==> config.mk <==
export PLATFORM = asap7
export DESIGN_NAME = pc_unit
export DESIGN_NICKNAME = d
export VERILOG_FILES = /design/src/rtl/pc_unit.sv
export SDC_FILE = /design/constraint.sdc
export NUM_CORES = 1
export LEC_CHECK = 0
export BUFFER_PORTS_ARGS = -buffer_cell BUFx2_ASAP7_75t_R
export CAP_MARGIN = 40
export CORE_MARGIN = 3
export CORE_UTILIZATION = 40
export CORNER = BC
export CTS_CLUSTER_SIZE = 20
export DETAILED_ROUTE_END_ITERATION = 16
export PLACE_DENSITY_LB_ADDON = 0.2
export SETUP_SLACK_MARGIN = 30.0
export SLEW_MARGIN = 40
export SYNTH_ARGS = -nofsm -noshare
export SYNTH_HDL_FRONTEND = slang
export SYNTH_SLANG_ARGS = --single-unit
==> constraint.sdc <==
# times in ps, capacitances in fF
create_clock -name CLK -period 500 [get_ports CLK]
set_clock_uncertainty 5 [all_clocks]
set_input_delay 75 -clock CLK [delete_from_list [all_inputs] [get_ports CLK]]
set_output_delay 75 -clock CLK [all_outputs]
set_load 5 [all_outputs]
==> src/rtl/pc_unit.sv <==
// ---------------------------------------------------------------------------
// pc_unit -- program counter sequencer with optional return stack
//
// Purpose:
//   Holds the 16-bit word-addressed program counter and selects the next
//   value each cycle. The priority order is HALT > JUMP > CALL > RET >
//   taken branch > sequential. A two-state FSM (RUN / HALTED) stops
//   execution on HALT. Only RESET leaves HALTED.
//
// Configuration macro:
//   PC_UNIT_RETURN_STACK_EN -- when defined, a STACK_DEPTH-entry LIFO of
//   return addresses is built and CALL/RET are honoured. When undefined,
//   CALL/RET are ignored, STACK_ERR is tied low and no storage exists.
//
// Parameters:
//   RESET_VECTOR - PC value loaded while RESET is high
//   STACK_DEPTH  - number of return-stack entries (power of two, 2..16)
//
// Ports:
//   CLK       in   rising-edge clock
//   RESET     in   asynchronous active-high reset
//   STALL     in   freeze all state this cycle
//   BRANCH    in   current instruction is branch-on-zero
//   ZERO      in   ALU zero flag
//   OFFSET    in   8-bit signed branch displacement
//   JUMP      in   unconditional jump to TARGET
//   CALL      in   jump to TARGET, push return address
//   RET       in   pop return address into PC
//   TARGET    in   16-bit absolute jump/call address
//   HALT      in   stop execution
//   PC        out  registered program counter
//   HALTED    out  registered, high while halted
//   TAKEN     out  registered one-cycle pulse after a non-sequential update
//   STACK_ERR out  registered sticky overflow/underflow flag
// ---------------------------------------------------------------------------
module pc_unit #(
  parameter logic [15:0] RESET_VECTOR = 16'h0000,
  parameter int          STACK_DEPTH  = 4
) (
  input  logic        CLK,
  input  logic        RESET,
  input  logic        STALL,
  input  logic        BRANCH,
  input  logic        ZERO,
  input  logic [7:0]  OFFSET,
  input  logic        JUMP,
  input  logic        CALL,
  input  logic        RET,
  input  logic [15:0] TARGET,
  input  logic        HALT,
  output logic [15:0] PC,
  output logic        HALTED,
  output logic        TAKEN,
  output logic        STACK_ERR
);

  typedef enum logic {
    ST_RUN    = 1'b0,
    ST_HALTED = 1'b1
  } state_t;

  state_t      r_state;
  logic [15:0] r_pc;
  logic        r_halted;
  logic        r_taken;

  logic [15:0] w_pc_inc;
  logic [15:0] w_pc_branch;
  logic [15:0] w_pc_next;
  logic        w_taken_next;
  logic        w_halt_req;

  // Both sums are 16 bits wide, so they wrap modulo 2^16 naturally.
  assign w_pc_inc    = r_pc + 16'd1;
  assign w_pc_branch = r_pc + 16'd1 + {{8{OFFSET[7]}}, OFFSET};

`ifdef PC_UNIT_RETURN_STACK_EN
  localparam int IDX_W = (STACK_DEPTH > 1) ? $clog2(STACK_DEPTH) : 1;
  localparam int SP_W  = IDX_W + 1;

  logic [15:0]     r_stack [STACK_DEPTH];
  logic [SP_W-1:0] r_sp;          // number of valid entries
  logic            r_stack_err;

  logic             w_full;
  logic             w_empty;
  logic [IDX_W-1:0] w_top_idx;
  logic [IDX_W-1:0] w_push_idx;
  logic [15:0]      w_top;
  logic             w_push;
  logic             w_pop;
  logic             w_err_set;

  assign w_full     = (r_sp == SP_W'(STACK_DEPTH));
  assign w_empty    = (r_sp == '0);
  assign w_push_idx = r_sp[IDX_W-1:0];
  // When full, the low bits of r_sp wrap to 0, so minus one still lands
  // on the last entry.
  assign w_top_idx  = r_sp[IDX_W-1:0] - 1'b1;
  assign w_top      = r_stack[w_top_idx];
`endif

  // Next-state selection. STALL and HALTED both keep every register as it
  // is. TAKEN defaults to 0, so it is a pulse and never a level.
  always_comb begin
    w_pc_next    = r_pc;
    w_taken_next = 1'b0;
    w_halt_req   = 1'b0;
`ifdef PC_UNIT_RETURN_STACK_EN
    w_push       = 1'b0;
    w_pop        = 1'b0;
    w_err_set    = 1'b0;
`endif
    if (r_state == ST_RUN && !STALL) begin
      if (HALT) begin
        w_halt_req = 1'b1;
      end else if (JUMP) begin
        w_pc_next    = TARGET;
        w_taken_next = 1'b1;
`ifdef PC_UNIT_RETURN_STACK_EN
      end else if (CALL) begin
        // The jump happens even on overflow. Only the push is dropped.
        w_pc_next    = TARGET;
        w_taken_next = 1'b1;
        if (w_full) begin
          w_err_set = 1'b1;
        end else begin
          w_push = 1'b1;
        end
      end else if (RET) begin
        if (w_empty) begin
          // On underflow, treat the instruction as sequential and flag it.
          w_pc_next = w_pc_inc;
          w_err_set = 1'b1;
        end else begin
          w_pc_next    = w_top;
          w_taken_next = 1'b1;
          w_pop        = 1'b1;
        end
`endif
      end else if (BRANCH && ZERO) begin
        w_pc_next    = w_pc_branch;
        w_taken_next = 1'b1;
      end else begin
        w_pc_next = w_pc_inc;
      end
    end
  end

  always_ff @(posedge CLK or posedge RESET) begin
    if (RESET) begin
      r_state  <= ST_RUN;
      r_pc     <= RESET_VECTOR;
      r_halted <= 1'b0;
      r_taken  <= 1'b0;
    end else begin
      r_pc    <= w_pc_next;
      r_taken <= w_taken_next;
      if (w_halt_req) begin
        r_state  <= ST_HALTED;
        r_halted <= 1'b1;
      end
    end
  end

`ifdef PC_UNIT_RETURN_STACK_EN
  always_ff @(posedge CLK or posedge RESET) begin
    if (RESET) begin
      r_sp        <= '0;
      r_stack_err <= 1'b0;
    end else begin
      if (w_push) begin
        r_sp <= r_sp + 1'b1;
      end else if (w_pop) begin
        r_sp <= r_sp - 1'b1;
      end
      if (w_err_set) begin
        r_stack_err <= 1'b1;
      end
    end
  end

  // Storage needs no reset. Emptiness comes from r_sp alone.
  always_ff @(posedge CLK) begin
    if (w_push) begin
      r_stack[w_push_idx] <= w_pc_inc;
    end
  end

  assign STACK_ERR = r_stack_err;
`else
  // CALL and RET have no effect in this build.
  logic w_unused_ok;
  assign w_unused_ok = &{1'b0, CALL, RET};
  assign STACK_ERR   = 1'b0;
`endif

  assign PC     = r_pc;
  assign HALTED = r_halted;
  assign TAKEN  = r_taken;

endmodule

==> results.md <==
- The longest clock path from root to sink contains 2 buffers.
- In this run the worst hold path is classified as in -> reg.
- Across the run, the number of max-cap violations was 0.
- The final setup TNS is 0 ps.
- Net switching is 45.2% of the power.
- The count of different cell masters after synthesis is 40.
- For this run, the post-layout net count is 389.
- The time the final worst path needs with I/O delays and setup is 401 ps.
- In this run the worst path has a maximum fanout of 12.
- Sequential elements use 18.3% of the synthesized area.
- Final hold analysis gives a worst-case slack of 46.1 ps.
- Headroom to the max-slew limit came out at 57.9%.
- Compared with the post-synthesis result, the final layout area differs by 11.8%.
- The internal power of the cells totals 0.173 mW.
- By area the synthesized netlist is led by DFFASRHQNx1_ASAP7_75t_R (18%), XNOR2x2_ASAP7_75t_R (12%), OA21x2_ASAP7_75t_R (4.9%), AO21x1_ASAP7_75t_R (4.7%), OR3x1_ASAP7_75t_R (4.5%).
- The count of H-tree levels built during CTS is 1.
- The total core area is 88.2 sq um.
- Using the TritonRoute via totals, the vias-per-cell ratio works out to roughly 7.1.
- The capturing element type of the critical path is a flip-flop.
- The run finished with clean final reports.
- The peak ir drop on the vdd network is 0.00166 V.
- Synthesis handed over a netlist of 309 instances.
- In this run the post-CTS setup repair buffer count came out at 0.
- The height of the chip is around 16 um.
- The critical path is of the reg -> reg type.
- The pre-antenna-repair detailed-routing pass consisted of 4 iterations.
- Timing would allow up to 2.49 GHz.
- The I/O pin count is 52.
- Counting every sink on the clock net gives 18.
- The number of global-route vias before repair is 2683.
- The global routing usage summed across all routing layers is 4.55%.
- The global placement routability congestion is 0.558.
- The floorplan step defined a die boundary enclosing roughly 250 sq um.
- The starting density of the core is 42.3%.
- The wire length the detailed router placed on M2 is 352 um.
- The leakage power figure is 23.8 nW.
- The routed wire length per instance is around 2.2 um.
- The average instance in the mapped netlist occupies 0.121 sq um.
- The standard cell with the maximum stage delay on the critical path is DFFASRHQNx1_ASAP7_75t_R.
- The worst setup path is launched from a flip-flop.
- The number of buffers created by CTS is 3.
- After detailed routing, the number of remaining DRC violations is 0.
- The number of cells in the finished layout apart from fillers is around 420.
- 0 antenna diodes ended up in the layout.
- The total via count in the routed design is 2987.
- After layout, the worst path uses 80.2% of the clock period.
- TritonCTS built the clock tree.
- At the pin with the least slew margin, the transition time is 135 ps.
- Per report_power, the clock group accounts for 11.7% of the total.
- The cell family contributing the most delay on the critical path is simple AND/OR/NAND/NOR gates.
- The netlist area before placement is 37.3 sq um.
- Gates resized during post-CTS repair numbered 0.
- The share of total power dissipated in combinational logic is 62.8%.
- The fraction of registers with async set or reset after synthesis is 100%.
- The largest area contributor in the netlist is DFFASRHQNx1_ASAP7_75t_R.
- The length of routed M4 wiring is 124 um.
- The final max-slew violation count is 0.
- The analysis attributes to net switching a power of 0.143 mW.
- For this design, the CTS-stage hold fixing added 0 buffers.
- The first routing iteration left 76 violations.
- Summed over all layers, the global routing overflow is 0.
- The largest net degree at the start of global routing is 22.
- The post-route netlist has roughly two fifths of its cells at a drive strength greater than 1.
- The row count is 34.
- The sum of routed wire length over all layers is 945 um.
- The wire length of the first global-routing pass is between 1000 and 1500 um.
- The detail route stage leaves a number of antenna-violating nets equal to 0.
- Synthesis inferred 18 register bits.
- The count of port buffers added during placement is 48.
- The critical path goes through OR3x1 > OR4x1 > OR4x1 > OA211x2 > OR3x1 > NOR2x2 > XNOR2x2 > OA21x2 > OA31x2 > OAI22x1.
- In the synthesized netlist the dominant register cell turns out to be DFFASRHQNx1_ASAP7_75t_R.
- The width of the die is 15.7 um.
- STA puts the critical path data arrival time at 420 ps.
- Setup violations remaining at the end of the flow were counted as 0.
- For the worst-skew pair, the clock arrives at the later sink with an insertion delay of 35 ps.
- For the worst setup path, the data required time is 519 ps.
- The final count of hold timing violations was 0.
- The placed cell count is 417.
- In this run the clock root is driven by a BUFx2_ASAP7_75t_R.
- The post-CTS clock slew at the launch and capture registers of the worst setup and hold paths is 28 ps.
- In this run, flip-flops and latches consume 25.5% of the power.
- For this run, the slowest stage of the critical path takes ~77 ps.
- Once detailed placement completed, the half-perimeter wirelength came to ~740 um.
- For this run, the number of Yosys warnings is 1.
- The share of synthesized area in the top cell type comes to between 10% and 20%.
- The M3 wirelength from detailed routing is 420 um.
- In this run the power density over the cells is roughly 7600 nW/um^2.
- Setup repair after global routing left no endpoint under its margin.
- The number of buffers and inverters on the critical path is 0.
- The overall power of the completed layout is 0.315 mW.
- The post-layout utilization of the core is 47.3%.
-- final timing paths --
path                            slack [ps]  depth (start not counted)      to   start
worst max-delay path                    99                         10  PC[13]   PC[0]
worst min register to register          47                          2  HALTED  HALTED
min in group asynchronous               57                          2  PC[13]   RESET
worst max register to register          99                         10  PC[13]   PC[0]
worst min-delay path                    46                          2  HALTED    HALT
max in group asynchronous              409                          2   PC[7]   RESET
-- sequential cells by signal, summed over array words and instances, names as in the netlist --
| name | cells |
|---|---|
| PC | 16 |
| HALTED | 1 |
| TAKEN | 1 |
-- cells in the final DEF, fill, tap and decap left out, drive strengths merged, types with 3 or more instances in the layout --
cell and count:
DFFASRHQN 18, INV 37, AOI221 3, AOI21 8
AO22 3, OA211 11, AO21 20, AND4 4
BUF 53, AO221 7, OR4 6, NAND2 15
OA31 5, OAI21 8, AOI211 4, OR5 4
OR2 9, AND2 12, TIEHI 18, NOR2 13
AND3 12, OR3 19, XNOR2 30, OA21 18
-- per-stage QoR --
stage | setup WS [ps] | area, sq um
6_report | 98.9 | 41.7
5_1_grt | 90.0 | 41.7
4_1_cts | 102 | 41.7
3_5_place_dp | 103 | 41.3
3_3_place_gp | 103 | 41.3
2_1_floorplan | 143 | 38.1
-- logic make-up after synthesis --
| family | after synthesis | share of synthesized area, % |
|---|---|---|
| buf+inv | 63 | 10.5 |
| simple gates | 98 | 24.7 |
| compound gates | 96 | 32.2 |
| fa+ha+maj | 2 | 1.09 |
| flops | 18 | 18.3 |
| other cells | 2 | 0.234 |
| xor+xnor | 30 | 13.0 |
-- routing by layer --
metal / track usage, % / up-vias / share of wire [%]
M5: 1.85 / 0 / 5.1
M4: 1.96 / 30 / 13
M2: 10.2 / 1640 / 37
M6: 0 / 0 / 0
M7: 0 / - / 0
M1: - / 1139 / -
M3: 8.16 / 178 / 44
-- power by group through the flow --
| stage | combinational (mW) | clock, mW | sequential (mW) |
|---|---|---|---|
| finish | 0.198 | 0.0369 | 0.0803 |
| global route | 0.207 | 0.0394 | 0.0817 |
| CTS | 0.199 | 0.0377 | 0.0802 |
| detailed placement | 0.198 | 0 | 0.0817 |
| global placement | 0.198 | 0 | 0.0817 |
| floorplan | 0.188 | 0 | 0.0679 |
-- synthesized netlist by cell type (2+ instances only) --
master,instances
NAND2x1_ASAP7_75t_R,15
AND4x1_ASAP7_75t_R,4
OR5x1_ASAP7_75t_R,4
BUFx4f_ASAP7_75t_R,2
AOI21x1_ASAP7_75t_R,8
OA21x2_ASAP7_75t_R,18
NAND3x1_ASAP7_75t_R,2
NOR2x1_ASAP7_75t_R,11
OR3x1_ASAP7_75t_R,19
OR2x2_ASAP7_75t_R,9
OAI22x1_ASAP7_75t_R,2
AND2x2_ASAP7_75t_R,12
AOI211x1_ASAP7_75t_R,4
AO221x1_ASAP7_75t_R,7
BUFx3_ASAP7_75t_R,2
AOI22x1_ASAP7_75t_R,2
AO21x1_ASAP7_75t_R,20
AO22x1_ASAP7_75t_R,3
AND3x1_ASAP7_75t_R,12
NOR2x2_ASAP7_75t_R,2
FAx1_ASAP7_75t_R,2
XNOR2x2_ASAP7_75t_R,27
OA211x2_ASAP7_75t_R,11
XNOR2x1_ASAP7_75t_R,3
AOI221x1_ASAP7_75t_R,3
OAI21x1_ASAP7_75t_R,8
OA22x2_ASAP7_75t_R,2
OR4x1_ASAP7_75t_R,6
DFFASRHQNx1_ASAP7_75t_R,18
INVx1_ASAP7_75t_R,37
BUFx2_ASAP7_75t_R,18
BUFx6f_ASAP7_75t_R,4
OA31x2_ASAP7_75t_R,5
-- area by class of cell --
cell class	count	area, sq um
sequential	18	6.82
inverter	37	1.62
timing repair buffer	49	3.59
multi-input combinational	226	26.5
tap	68	1.98
fill	541	46.5
tie	19	0.831
clock buffer	4	0.394
Note: power is estimated with default switching activity, not from simulation.
